[config.mk]
export PLATFORM = asap7
export DESIGN_NAME = led_seq_ctl
export DESIGN_NICKNAME = d
export VERILOG_FILES = /design/src/rtl/led_seq_ctl_pkg.sv /design/src/rtl/led_seq_ctl_tick.sv /design/src/rtl/led_seq_ctl.sv
export SDC_FILE = /design/constraint.sdc
export NUM_CORES = 1
export LEC_CHECK = 0
export CELL_PAD_IN_SITES_DETAIL_PLACEMENT = 0
export CELL_PAD_IN_SITES_GLOBAL_PLACEMENT = 2
export CORE_MARGIN = 1
export CORE_UTILIZATION = 40
export CORNER = TC
export CTS_BUF_LIST = BUFx4_ASAP7_75t_R
export DETAILED_ROUTE_END_ITERATION = 7
export DONT_BUFFER_PORTS = 1
export MAX_ROUTING_LAYER = M5
export PLACE_DENSITY = 0.77
export SLEW_MARGIN = 20
export SYNTH_ARGS = -nofsm -noshare
export SYNTH_HDL_FRONTEND = slang
export SYNTH_SLANG_ARGS = --single-unit
export TNS_END_PERCENT = 50
[constraint.sdc]
# times in ps, capacitances in fF
create_clock -name clk -period 500 [get_ports clk]
set_input_delay 75 -clock clk [delete_from_list [all_inputs] [get_ports clk]]
set_output_delay 75 -clock clk [all_outputs]
set_load 3 [all_outputs]
[src/rtl/led_seq_ctl_pkg.sv]
// Shared definitions for the LED sequencer: FSM state encoding, mode codes,
// the pattern each mode starts from, and the number of steps in one lap.
package led_seq_ctl_pkg;

   typedef enum logic [1:0] {
      ST_IDLE  = 2'd0,
      ST_RUN   = 2'd1,
      ST_PAUSE = 2'd2,
      ST_DONE  = 2'd3
   } state_t;

   typedef enum logic [1:0] {
      MODE_CHASE_R = 2'd0,
      MODE_CHASE_L = 2'd1,
      MODE_PING    = 2'd2,
      MODE_FILL    = 2'd3
   } mode_t;

   localparam logic [15:0] PAT_TOP = 16'h8000;
   localparam logic [15:0] PAT_BOT = 16'h0001;
   localparam logic [15:0] PAT_CLR = 16'h0000;
   localparam logic [15:0] PAT_FULL = 16'hFFFF;

   // Steps needed to return to the starting pattern.
   localparam logic [4:0] LAP_LEN_CHASE = 5'd16;
   localparam logic [4:0] LAP_LEN_PING  = 5'd30;
   localparam logic [4:0] LAP_LEN_FILL  = 5'd17;

   function automatic logic [15:0] init_pat(input mode_t m);
      case (m)
         MODE_CHASE_L: init_pat = PAT_BOT;
         MODE_FILL:    init_pat = PAT_CLR;
         default:      init_pat = PAT_TOP;
      endcase
   endfunction

   function automatic logic [4:0] lap_len(input mode_t m);
      case (m)
         MODE_PING: lap_len = LAP_LEN_PING;
         MODE_FILL: lap_len = LAP_LEN_FILL;
         default:   lap_len = LAP_LEN_CHASE;
      endcase
   endfunction

endpackage

[src/rtl/led_seq_ctl_tick.sv]
// Step prescaler: counts enabled cycles and pulses step on the last count of
// each TICK_DIV-cycle period. The count holds while en is low, so a paused
// sequence resumes exactly where it stopped.
//   clk  : clock
//   rst  : async active-high reset
//   en   : count this cycle
//   clr  : synchronous clear (dominates en)
//   step : high for the cycle whose edge advances the pattern
module led_tick_gen #(
   parameter int unsigned TICK_DIV = 3500
) (
   input  logic clk,
   input  logic rst,
   input  logic en,
   input  logic clr,
   output logic step
);

   localparam logic [23:0] LAST = 24'(TICK_DIV - 1);

   logic [23:0] r_cnt;
   logic        w_last;

   assign w_last = (r_cnt == LAST);
   assign step   = en && w_last;

   always_ff @(posedge clk or posedge rst) begin
      if (rst)
         r_cnt <= '0;
      else if (clr)
         r_cnt <= '0;
      else if (en)
         r_cnt <= w_last ? '0 : r_cnt + 24'd1;
   end

endmodule

[src/rtl/led_seq_ctl.sv]
// LED pattern sequencer. Accepts a mode/lap-count command while idle, steps a
// 16-bit pattern every TICK_DIV cycles, and pulses done when the requested
// laps finish or the sequence is stopped.
//   clk, rst             : clock, async active-high reset
//   cmd_valid/cmd_ready  : command handshake (ready only in IDLE)
//   cmd_mode, cmd_reps   : pattern mode, laps to run (0 = until stop)
//   pause, stop          : freeze stepping (level), abort sequence
//   led                  : current pattern
//   busy, done           : RUN/PAUSE indicator, one-cycle end pulse
module led_seq_ctl
   import led_seq_ctl_pkg::*;
#(
   parameter int unsigned TICK_DIV = 3500
) (
   input  logic        clk,
   input  logic        rst,
   input  logic        cmd_valid,
   input  logic [1:0]  cmd_mode,
   input  logic [3:0]  cmd_reps,
   output logic        cmd_ready,
   input  logic        pause,
   input  logic        stop,
   output logic [15:0] led,
   output logic        busy,
   output logic        done
);

   state_t      r_state, w_state_nxt;
   mode_t       r_mode;
   logic [3:0]  r_reps;
   logic [3:0]  r_lap;
   logic [4:0]  r_step_cnt;   // steps taken within the current lap
   logic        r_dir;        // ping-pong direction: 0 right, 1 left
   logic [15:0] r_led;

   logic        w_accept, w_active, w_tick_en, w_step;
   logic        w_lap_end, w_finish;
   logic [3:0]  w_lap_nxt;
   logic [15:0] w_led_nxt;
   logic        w_dir_nxt;

   assign w_accept  = (r_state == ST_IDLE) && cmd_valid;
   assign w_active  = (r_state == ST_RUN) || (r_state == ST_PAUSE);
   // Pause and stop both suppress the step on the cycle they appear.
   assign w_tick_en = (r_state == ST_RUN) && !pause && !stop;

   led_tick_gen #(.TICK_DIV(TICK_DIV)) u_tick (
      .clk  (clk),
      .rst  (rst),
      .en   (w_tick_en),
      .clr  (r_state == ST_IDLE),
      .step (w_step)
   );

   assign w_lap_end = w_step && (r_step_cnt == lap_len(r_mode) - 5'd1);
   assign w_lap_nxt = r_lap + 4'd1;
   assign w_finish  = w_lap_end && (r_reps != 4'd0) && (w_lap_nxt == r_reps);

   always_ff @(posedge clk or posedge rst) begin
      if (rst)
         r_state <= ST_IDLE;
      else
         r_state <= w_state_nxt;
   end

   always_comb begin
      w_state_nxt = r_state;
      case (r_state)
         ST_IDLE:  if (cmd_valid) w_state_nxt = ST_RUN;
         ST_RUN: begin
            if (stop)          w_state_nxt = ST_DONE;
            else if (pause)    w_state_nxt = ST_PAUSE;
            else if (w_finish) w_state_nxt = ST_DONE;
         end
         ST_PAUSE: begin
            if (stop)        w_state_nxt = ST_DONE;
            else if (!pause) w_state_nxt = ST_RUN;
         end
         default:  w_state_nxt = ST_IDLE;
      endcase
   end

   // Next pattern for one step of the latched mode.
   always_comb begin
      w_led_nxt = r_led;
      w_dir_nxt = r_dir;
      case (r_mode)
         MODE_CHASE_R: w_led_nxt = {r_led[0], r_led[15:1]};
         MODE_CHASE_L: w_led_nxt = {r_led[14:0], r_led[15]};
         MODE_PING: begin
            w_led_nxt = r_dir ? (r_led << 1) : (r_led >> 1);
            // Turn around on arrival at an end so the end value is not repeated.
            if (w_led_nxt == PAT_BOT)
               w_dir_nxt = 1'b1;
            else if (w_led_nxt == PAT_TOP)
               w_dir_nxt = 1'b0;
         end
         default:      w_led_nxt = (r_led == PAT_FULL) ? PAT_CLR : {1'b1, r_led[15:1]};
      endcase
   end

   always_ff @(posedge clk or posedge rst) begin
      if (rst) begin
         r_mode     <= MODE_CHASE_R;
         r_reps     <= '0;
         r_lap      <= '0;
         r_step_cnt <= '0;
         r_dir      <= 1'b0;
         r_led      <= PAT_CLR;
      end else if (w_accept) begin
         r_mode     <= mode_t'(cmd_mode);
         r_reps     <= cmd_reps;
         r_lap      <= '0;
         r_step_cnt <= '0;
         r_dir      <= 1'b0;
         r_led      <= init_pat(mode_t'(cmd_mode));
      end else if (w_active && stop) begin
         r_led      <= PAT_CLR;
      end else if (w_step) begin
         r_led      <= w_finish ? PAT_CLR : w_led_nxt;
         r_dir      <= w_dir_nxt;
         if (w_lap_end) begin
            r_lap      <= w_lap_nxt;
            r_step_cnt <= '0;
         end else begin
            r_step_cnt <= r_step_cnt + 5'd1;
         end
      end
   end

   assign led       = r_led;
   assign cmd_ready = (r_state == ST_IDLE);
   assign busy      = w_active;
   assign done      = (r_state == ST_DONE);

endmodule

[asap7_excerpts/config.mk]
# From asap7/config.mk (excerpt)
# The design's config.mk overrides what is set with ?=.
export DONT_USE_CELLS          = *x1p*_ASAP7* *xp*_ASAP7*
export DONT_USE_CELLS          += SDF* ICG*
export IO_PLACER_H             ?= M4
export IO_PLACER_V             ?= M5
export PLACE_DENSITY ?= 0.60
export MIN_ROUTING_LAYER       ?= M2
export MIN_CLK_ROUTING_LAYER   ?= M4
export MAX_ROUTING_LAYER       ?= M7
[asap7_excerpts/tech.lef]
# From asap7/lef/asap7_tech_1x_201209.lef (excerpt)
LAYER M2
  TYPE ROUTING ;
  DIRECTION HORIZONTAL ;
  WIDTH 0.018 ;
  PITCH 0.045 0.036 ;
END M2
LAYER M3
  TYPE ROUTING ;
  DIRECTION VERTICAL ;
  PITCH 0.036 ;
  WIDTH 0.018 ;
END M3
LAYER M4
  TYPE ROUTING ;
  DIRECTION HORIZONTAL ;
  PITCH 0.048 ;
  WIDTH 0.024 ;
END M4
LAYER M5
  TYPE ROUTING ;
  DIRECTION VERTICAL ;
  PITCH 0.048 ;
  WIDTH 0.024 ;
END M5
LAYER M6
  TYPE ROUTING ;
  DIRECTION HORIZONTAL ;
  PITCH 0.064 ;
  WIDTH 0.032 ;
END M6
LAYER M7
  TYPE ROUTING ;
  DIRECTION VERTICAL ;
  PITCH 0.064 ;
  WIDTH 0.032 ;
  TYPE ROUTING ;
  DIRECTION VERTICAL ;
END M7
# From asap7/lef/asap7sc7p5t_28_R_1x_220121a.lef (excerpt)
SITE asap7sc7p5t
  CLASS CORE ;
  SIZE 0.054 BY 0.270 ;
END asap7sc7p5t
[asap7_excerpts/setRC.tcl]
# From asap7/setRC.tcl (excerpt)
# kohm/um and fF/um, for estimates until the routed wires are extracted.
set_layer_rc -layer M2 -resistance 4.62311E-02 -capacitance 1.84542E-01
set_layer_rc -layer M3 -resistance 3.63251E-02 -capacitance 1.53955E-01
set_layer_rc -layer M4 -resistance 2.03083E-02 -capacitance 1.89434E-01
set_layer_rc -layer M5 -resistance 1.93005E-02 -capacitance 1.71593E-01
set_layer_rc -layer M6 -resistance 1.18619E-02 -capacitance 1.76146E-01
set_layer_rc -layer M7 -resistance 1.25311E-02 -capacitance 1.47030E-01
set_wire_rc -signal -resistance 3.23151E-02 -capacitance 1.73323E-01
set_wire_rc -clock -resistance 5.13971E-02 -capacitance 1.44549E-01
[asap7_excerpts/cells.lib]
/* Parts of the Liberty data used for synthesis and timing (excerpt, values as in the source).
   Cells: for some kinds of gate, the type with the most total area after synthesis. It also covers
   part of the worst setup path after synthesis. Delay tables are given for some arcs of that path.
   Where several tables fit an arc's edges, the slowest sets its delay; tables that set no delay on
   this path are left out. Further tables are examples, with their first few index points only.
   Units and nominal conditions, the same in each file, are given once. Everything else is left out.
   */
/* asap7/lib/NLDM/asap7sc7p5t_AO_RVT_TT_nldm_211120.lib.gz */
library (asap7sc7p5t_AO_RVT_TT_nldm_211120) {
  delay_model : table_lookup;
  capacitive_load_unit (1,ff);
  leakage_power_unit : "1pW";
  time_unit : "1ps";
  voltage_unit : "1V";
  nom_temperature : 25;
  nom_voltage : 0.7;
  operating_conditions (PVT_0P7V_25C) {
    process : 1;
    temperature : 25;
    voltage : 0.7;
  }
  power_lut_template (power_template_7x7_x1) {
    variable_1 : input_transition_time;
    variable_2 : total_output_net_capacitance;
  }
  cell (AO21x1_ASAP7_75t_R) {
    area : 0.08748;
    leakage_power () {
      value : 121.333;
    }
    pin (Y) {
      direction : output;
      function : "(A1 * A2) + (B)";
      max_capacitance : 46.08;
      internal_power () {
        related_pin : "B";
        when : "(!A1 * !A2)";
        rise_power (power_template_7x7_x1) {
          index_1 ("5, 10");
          index_2 ("0.72, 1.44");
          values ( \
            "0.101072, 0.105126", \
            "0.096912, 0.100737" \
          );
        }
      }
    }
    pin (A1) {
      direction : input;
      capacitance : 0.556025;
    }
    pin (A2) {
      direction : input;
      capacitance : 0.57002;
    }
    pin (B) {
      direction : input;
      capacitance : 0.570737;
    }
  }
}
/* asap7/lib/NLDM/asap7sc7p5t_OA_RVT_TT_nldm_211120.lib.gz */
library (asap7sc7p5t_OA_RVT_TT_nldm_211120) {
  cell (OA222x2_ASAP7_75t_R) {
    area : 0.17496;
    leakage_power () {
      value : 208.511;
    }
    pin (Y) {
      direction : output;
      function : "(A1 * B1 * C1) + (A1 * B1 * C2) + (A1 * B2 * C1) + (A1 * B2 * C2) + (A2 * B1 * C1) + (A2 * B1 * C2) + (A2 * B2 * C1) + (A2 * B2 * C2)";
      max_capacitance : 92.16;
    }
    pin (A1) {
      direction : input;
      capacitance : 0.589071;
    }
    pin (A2) {
      direction : input;
      capacitance : 0.54543;
    }
    pin (B1) {
      direction : input;
      capacitance : 0.544597;
    }
    pin (B2) {
      direction : input;
      capacitance : 0.498912;
    }
    pin (C1) {
      direction : input;
      capacitance : 0.548482;
    }
    pin (C2) {
      direction : input;
      capacitance : 0.515187;
    }
  }
}
/* asap7/lib/NLDM/asap7sc7p5t_SEQ_RVT_TT_nldm_220123.lib */
library (asap7sc7p5t_SEQ_RVT_TT_nldm_220123) {
  lu_table_template (delay_template_7x7) {
    variable_1 : input_net_transition;
    variable_2 : total_output_net_capacitance;
  }
  power_lut_template (passive_power_template_7x1) {
    variable_1 : input_transition_time;
  }
  cell (DFFASRHQNx1_ASAP7_75t_R) {
    area : 0.37908;
    leakage_power () {
      value : 288.555;
    }
    pin (QN) {
      direction : output;
      function : "IQN";
      max_capacitance : 46.08;
      timing () {
        related_pin : "CLK";
        timing_sense : non_unate;
        timing_type : rising_edge;
        cell_fall (delay_template_7x7) {
          index_1 ("5, 10, 20, 40, 80, 160, 320");
          index_2 ("0.72, 1.44, 2.88, 5.76, 11.52, 23.04, 46.08");
          values ( \
            "52.3163, 58.133, 67.2161, 80.6453, 102.26, 141.037, 216.121", \
            "54.0278, 59.8579, 68.9454, 82.3745, 103.994, 142.767, 217.848", \
            "57.3852, 63.2169, 72.3062, 85.7377, 107.359, 146.133, 221.215", \
            "63.0432, 68.8819, 77.9739, 91.4094, 113.046, 151.79, 226.828", \
            "71.2421, 77.1001, 86.1947, 99.6339, 121.274, 160.028, 235.072", \
            "82.509, 88.3227, 97.4044, 110.844, 132.466, 171.227, 246.26", \
            "97.6352, 103.419, 112.47, 125.896, 147.549, 186.348, 261.403" \
          );
        }
      }
    }
    pin (CLK) {
      direction : input;
      capacitance : 0.462899;
      internal_power () {
        when : "(!D * !RESETN * !SETN * !QN)";
        rise_power (passive_power_template_7x1) {
          index_1 ("5, 10");
          values ( \
            "0.267014, 0.264108" \
          );
        }
      }
    }
    pin (D) {
      direction : input;
      capacitance : 0.561679;
    }
    pin (RESETN) {
      direction : input;
      capacitance : 0.73979;
    }
    pin (SETN) {
      direction : input;
      capacitance : 1.07945;
    }
    ff (IQN,IQNN) {
      clear : "!SETN";
      clocked_on : "CLK";
      next_state : "!D";
      preset : "!RESETN";
    }
  }
}
/* asap7/lib/NLDM/asap7sc7p5t_SIMPLE_RVT_TT_nldm_211120.lib.gz */
library (asap7sc7p5t_SIMPLE_RVT_TT_nldm_211120) {
  lu_table_template (delay_template_7x7_x1) {
    variable_1 : input_net_transition;
    variable_2 : total_output_net_capacitance;
  }
  cell (AND2x2_ASAP7_75t_R) {
    area : 0.08748;
    leakage_power () {
      value : 149.786;
    }
    pin (Y) {
      direction : output;
      function : "(A * B)";
      max_capacitance : 92.16;
    }
    pin (A) {
      direction : input;
      capacitance : 0.483326;
    }
    pin (B) {
      direction : input;
      capacitance : 0.526322;
    }
  }
  cell (NAND2x1_ASAP7_75t_R) {
    area : 0.08748;
    leakage_power () {
      value : 91.2355;
    }
    pin (Y) {
      direction : output;
      function : "(!A) + (!B)";
      max_capacitance : 46.08;
    }
    pin (A) {
      direction : input;
      capacitance : 0.990183;
    }
    pin (B) {
      direction : input;
      capacitance : 0.990331;
    }
  }
  cell (XOR2x2_ASAP7_75t_R) {
    area : 0.16038;
    pin (Y) {
      direction : output;
      function : "(A * !B) + (!A * B)";
      max_capacitance : 92.16;
      timing () {
        related_pin : "B";
        timing_sense : negative_unate;
        timing_type : combinational;
        when : "A";
        cell_rise (delay_template_7x7_x1) {
          index_1 ("5, 10, 20, 40, 80, 160, 320");
          index_2 ("1.44, 2.88, 5.76, 11.52, 23.04, 46.08, 92.16");
          values ( \
            "32.5345, 36.3248, 42.84, 54.7157, 77.7193, 123.356, 214.509", \
            "34.2749, 38.0655, 44.5554, 56.4433, 79.4343, 125.095, 216.234", \
            "37.7394, 41.5295, 48.0387, 59.902, 82.9035, 128.555, 219.702", \
            "43.6157, 47.4716, 53.9766, 65.8144, 88.7999, 134.452, 225.6", \
            "52.0016, 55.7896, 62.2897, 74.1808, 97.1982, 142.854, 233.986", \
            "63.9462, 67.7605, 74.2719, 86.1931, 109.219, 154.952, 246.014", \
            "81.2097, 85.0174, 91.5746, 103.507, 126.559, 172.199, 263.328" \
          );
        }
      }
    }
    pin (A) {
      direction : input;
      capacitance : 0.920837;
    }
    pin (B) {
      direction : input;
      capacitance : 0.972031;
    }
  }
}
Word level (Yosys, flattened, before mapping)
Cells that the tools add are included.
{"block": "op_classes", "mux": 33, "n_reduce_logical": 24, "eq_ne": 18, "add_sub_neg": 4}
{"operator": "2-to-1 mux 16 bit", "count": 6}
{"operator": "2-to-1 mux 24 bit", "count": 3}
{"operator": "one-hot mux 16 bit (3 select lines)", "count": 1}
{"operator": "equality test 16 bit, second input constant", "count": 2}
{"operator": "one-hot mux 16 bit (2 select lines)", "count": 1}
{"operator": "adder 24 x 1 -> 24 bit, second input constant", "count": 1}
{"operator": "equality test 24 x 12 -> 1 bit, second input constant", "count": 1}
{"operator": "2-to-1 mux 5 bit", "count": 4}
{"operator": "equality test 16 x 1 -> 1 bit, second input constant", "count": 1}
{"operator": "2-to-1 mux 4 bit", "count": 4}
{"operator": "2-to-1 mux 2 bit", "count": 6}
{"operator": "equality test 2 bit, second input constant", "count": 5}
{"operator": "logical AND 1 bit", "count": 8}
{"operator": "one-hot mux 4 bit (2 select lines)", "count": 1}
{"operator": "nonzero test 2 bit", "count": 4}
{"operator": "equality test 2 x 1 -> 1 bit, second input constant", "count": 3}
{"operator": "2-to-1 mux 1 bit", "count": 6}
{"operator": "one-hot mux 2 bit (3 select lines)", "count": 1}
{"operator": "AND reduction 3 bit", "count": 2}
{"operator": "nonzero test 3 bit", "count": 2}
{"operator": "adder 5 x 1 -> 5 bit, second input constant", "count": 1}
{"operator": "equality test 5 bit", "count": 1}
{"operator": "subtractor 5 x 1 -> 5 bit, second input constant", "count": 1}
{"operator": "adder 4 x 1 -> 4 bit, second input constant", "count": 1}
{"operator": "10 further kinds", "count": 13}
{"block": "word_totals", "output_inout_bits": 19, "regBits": 58, "elab_cells": 87, "in_bits": 11}

Logic depth before layout (Yosys ltp)
{"block": "logic_depth", "depth_word": 11, "depth_mapped": 8, "ltp_nobuf": 6}

Modules after synthesis
A second synthesis with hierarchy kept.
{"block": "unflattened", "hier_cells": 415, "area_unflattened_um2": 58.262}
{"mod": "led_seq_ctl", "area_per_inst_um2": 36.844, "seq_area_each_um2": 12.889, "cells_each": 274, "instances": 1}
{"mod": "led_tick_gen", "area_per_inst_um2": 21.418, "seq_area_each_um2": 9.098, "cells_each": 141, "instances": 1}

Worst setup path after synthesis
No wires, ideal clock.
{"block": "synth_path", "path_kind": "flip-flop to flip-flop", "start": "reg u_tick.r_cnt[0]", "end": "reg u_tick.r_cnt[19]", "required_time_ps": 481.5, "path_slack_ps": 133.8, "n_path_buf": 0, "setup_ps": 18.5, "arrival_ps": 347.7, "stages_incl_launch_ff": 7, "synth_period_minus_slack_ps": 366.2, "path_cell_list": "DFFASRHQNx1 > OR4x2 > OR4x2 > OR4x2 > OR4x1 > XOR2x2 > AND2x4"}
{"block": "synth_via", "elab_chain_len": 4, "elab_cells_between_ends": 5, "classes_between": "1 x add/sub; 1 x eq/ne; 3 x mux"}
{"element": "start: declaration", "line_no": "led_seq_ctl_tick.sv:21", "text": "logic [23:0] r_cnt;"}
{"element": "start signal: assignment", "line_no": "led_seq_ctl_tick.sv:33", "text": "r_cnt <= w_last ? '0 : r_cnt + 24'd1;"}
{"element": "adder 24 x 1 -> 24 bit or equality test 24 x 12 -> 1 bit (tied branches)", "line_no": "led_seq_ctl_tick.sv:33, led_seq_ctl_tick.sv:24"}
{"element": "2-to-1 mux 24 bit (*)", "line_no": "led_seq_ctl_tick.sv:33"}
{"element": "2-to-1 mux 24 bit (*)", "line_no": "led_seq_ctl_tick.sv:32", "text": "else if (en)"}
{"element": "2-to-1 mux 24 bit (*)", "line_no": "led_seq_ctl_tick.sv:30", "text": "else if (clr)"}
Every way passes the cells marked *; elsewhere a longest branch is shown, timed or not. The select of a mux whose other input is x is not followed.
A chain may end at the register's enable or synchronous reset.

Worst setup path in the final report
Same ends and word-level chain as after synthesis.

Use of the excerpt's cells after synthesis
{"cell_type": "DFFASRHQNx1", "count": 58, "total_area_um2": 21.987}
{"cell_type": "AO21x1", "count": 30, "total_area_um2": 2.624}
{"cell_type": "OA222x2", "count": 14, "total_area_um2": 2.449}
{"cell_type": "NAND2x1", "count": 26, "total_area_um2": 2.274}
{"cell_type": "AND2x2", "count": 25, "total_area_um2": 2.187}
{"cell_type": "XOR2x2", "count": 7, "total_area_um2": 1.123}
{"cell_type": "other types (31)", "count": 254, "total_area_um2": 23.692}
{"cell_type": "total", "count": 414, "total_area_um2": 56.337}

Slew, load and delay along the worst setup path after synthesis
No wires, ideal clock.
{"block": "synth_path_start", "path_kind": "flip-flop to flip-flop", "launch_clock_arrival_ps": 0.0}
{"cell_type": "DFFASRHQNx1", "pins": "CLK to QN", "edges": "rise to fall", "in_slew_ps": 0.0, "fanout": 6, "load_cap_fF": 4.51, "cell_delay_ps": 73.1}
{"cell_type": "OR4x2", "pins": "A to Y", "edges": "fall to fall", "in_slew_ps": 48.5, "fanout": 7, "load_cap_fF": 4.26, "cell_delay_ps": 59.8}
{"cell_type": "OR4x2", "pins": "C to Y", "edges": "fall to fall", "in_slew_ps": 27.7, "fanout": 7, "load_cap_fF": 3.79, "cell_delay_ps": 56.4}
{"cell_type": "OR4x2", "pins": "B to Y", "edges": "fall to fall", "in_slew_ps": 25.9, "fanout": 5, "load_cap_fF": 3.26, "cell_delay_ps": 53.4}
{"cell_type": "OR4x1", "pins": "D to Y", "edges": "fall to fall", "in_slew_ps": 24.0, "fanout": 3, "load_cap_fF": 2.46, "cell_delay_ps": 49.0}
{"cell_type": "XOR2x2", "pins": "B to Y", "edges": "fall to rise", "in_slew_ps": 26.2, "fanout": 1, "load_cap_fF": 0.99, "cell_delay_ps": 38.4}
{"cell_type": "AND2x4", "pins": "B to Y", "edges": "rise to rise", "in_slew_ps": 11.3, "fanout": 1, "load_cap_fF": 0.56, "cell_delay_ps": 17.7}
{"block": "synth_path_end", "arrival_ps": 347.7, "required_time_ps": 481.5, "path_slack_ps": 133.8}

==> results_dict.tcl <==
set metrics [dict create \
    worst-path-buf-inv 0 \
    finalCriticalPeriod_ps 384 \
    ios 30 \
    netlist_area_um2 56.3 \
    rsz0062_at_grt "no" \
    cp_slowest_stage_delay_ps 81 \
    ys_async_sr_fraction_pct 100 \
    insertion_delay_ps 62 \
    grt_max_degree 26 \
    dr.pass1.iters 4 \
    slew_violations 0 \
    via_per_inst 7.50 \
    max-vdd-ir-drop_v 0.00255 \
    min_period_over_period_pct 76.7 \
    drt-wirelength-per-cell_um 2.18 \
    numCtsBuffers 9 \
    finalSetupViolations 0 \
    first_iter_violations 68 \
    ant_nets 0 \
    stdcell_count 545 \
    yosys.area.top_type "DFFASRHQNx1" \
    drt-total-wl_um 1190 \
    drc_errors 0 \
    finalHoldViolCount 0 \
    maxSlewHeadroom_pct 50.2 \
    die_h_um 13.9 \
    p_leak_nw 43.6 \
    cpMostUsedCell "OR4x2" \
    synth_top_area_share_pct 39.0 \
    dp_hpwl_um 853 \
    regArea_um2 22.0 \
    dieArea_um2 192 \
    cap_violations 0 \
    finClkSkew_ps 4.50 \
    ys_top_cells_by_count "58 x DFFASRHQNx1, 44 x INVx1, 30 x AO21x1, 30 x BUFx2, 26 x NAND2x1" \
    die-width_um 13.9 \
    yosysMostFrequentCell "DFFASRHQNx1" \
    fill_cells 731 \
    core_area_um2 137 \
    tightest_slew_ps 159 \
    post-place-cells 529 \
    synth_cell_type_count 37 \
    area_growth_pct 8.59 \
    n_antenna_cell 0 \
    place_congestion 0.559 \
    worst_hold_slack_ps 9.35 \
    path_class "register to register" \
    cts_setup_buffers 0 \
    multi_input_area_um2 29.9 \
    fmax_mhz 2610 \
    rows 43 \
    synth_seq_cells 58 \
    drive_gt1_share_pct 25.9 \
    path_clk_slew_ps 21 \
    synth-warning-count 1 \
    start_util_pct 41.0 \
    synthFlopType "DFFASRHQNx1" \
    cts_max_level 3 \
    critPathMaxFanout 7 \
    yosysSeqAreaShare_pct 39.0 \
    holdCritPathClass "primary input to async pin" \
    path_cells "OR4x2 > OR4x2 > OR4x2 > OR4x1 > XOR2x2 > AND2x4" \
    cpMaxStageDelayCell "DFFASRHQNx1" \
    synth.top_cells.by_area "DFFASRHQNx1 39%, AO21x1 4.7%, OA222x2 4.3%" \
    postLayoutCellArea_um2 61.2 \
    vias 4086 \
    cp_top_family "simple AND/OR/NAND/NOR gates" \
    pwr_density_cell_mw_per_mm2 7310 \
    cts_tree "done" \
    postCtsResizedCells 0 \
    clockRootBuffer "BUFx4" \
    placed_area_um2 59.7 \
    outcome "finished clean" \
    postSynthAreaPerCell_um2 0.136 \
    grtUsageTotal_pct 10.1 \
    end_kind "register" \
    grt_pass1_wl_um 1920 \
    grt-ovfl-total 0 \
    cts-hold-fix-buffers 0 \
    fin_setup_tns_ps 0 \
    postSynthCellCount 414 \
    io_buffer_count 0 \
    first_global_vias 3714 \
    cp.arrival_ps 428 \
    fin_util_pct 44.6 \
    clock_sinks 58 \
    required_ps 544 \
    nNetsFinal 465 \
    clockBufferDepth 2 \
    start_kind "register" \
]
==> area by class of cell <==
class                   instances  share of cell area [%]
multi-input cells             278                    48.9
flip-flops and latches         58                    35.9
tie cells                      58                    4.15
well taps                      86                    4.10
inverters                      44                    3.17
clock buffers                  12                    2.00
repair buffers                  5                    1.38
clock inverters                 4                   0.381
==> flip-flops by register name, indices dropped and copies added, names as in the netlist <==
| register | count |
|---|---|
| led | 16 |
| r_mode | 2 |
| r_lap | 4 |
| r_step_cnt | 5 |
| r_reps | 4 |
| u_tick.r_cnt | 24 |
| r_dir | 1 |
| r_state | 2 |
==> power by group <==
group	leakage (nW)	switching, mW	internal, mW
clock	1.64	0.0504	0.0446
combinational	33.4	0.121	0.0934
sequential	8.56	0.0278	0.109
total	43.6	0.200	0.248
==> per-stage QoR <==
stage                     setup WS [ps]  total power, mW
after floorplan                     134            0.339
after global placement              123            0.352
after detailed placement            120            0.355
after CTS                           116            0.450
after global routing                105            0.467
final                               116            0.447
==> placed cells by master, fill, tap and decap left out, types with 14 or more instances in the layout <==
cell	synthesis	layout
INVx1	44	43
OAI22x1	15	15
TIEHIx1	1	58
DFFASRHQNx1	58	58
OR3x1	24	24
OA222x2	14	14
AND2x2	25	25
AND4x1	16	16
NAND2x1	26	26
AND3x1	20	20
AO21x1	30	30
==> kinds of logic (layout without fill, tap and decap cells) <==
group | Yosys count | in the layout | synth area share (%)
flip-flops | 58 | 58 | 39.0
other | 1 | 58 | 0.0776
AO/OA/AOI/OAI | 103 | 103 | 22.0
XOR/XNOR | 13 | 13 | 3.70
AND/OR/NAND/NOR | 162 | 162 | 27.3
buffers and inverters | 77 | 65 | 7.82
==> metal layers <==
| metal | wire length (um) | part of all wire, % | global-route usage (%) |
|---|---|---|---|
| M2 | 475 | 40 | 18.0 |
| M3 | 595 | 50 | 15.4 |
| M4 | 81 | 6.8 | 1.91 |
| M5 | 34 | 2.9 | 2.70 |
| M6 | 0 | 0 | - |
| M7 | 0 | 0 | - |
==> final timing paths <==
path | start | end | slack [ps] | cells after the start
worst max-delay path | u_tick.r_cnt[0] | u_tick.r_cnt[19] | 116 | 6
worst min-delay path | rst | u_tick.r_cnt[7] | 9 | 1
worst max register to register | u_tick.r_cnt[0] | u_tick.r_cnt[19] | 116 | 6
worst min register to register | led[4] | led[4] | 75 | 1
max in group asynchronous | rst | led[15] | 422 | 2
min in group clk | cmd_mode[1] | r_mode[1] | 18 | 1
Power figures use the tool's default switching activity.
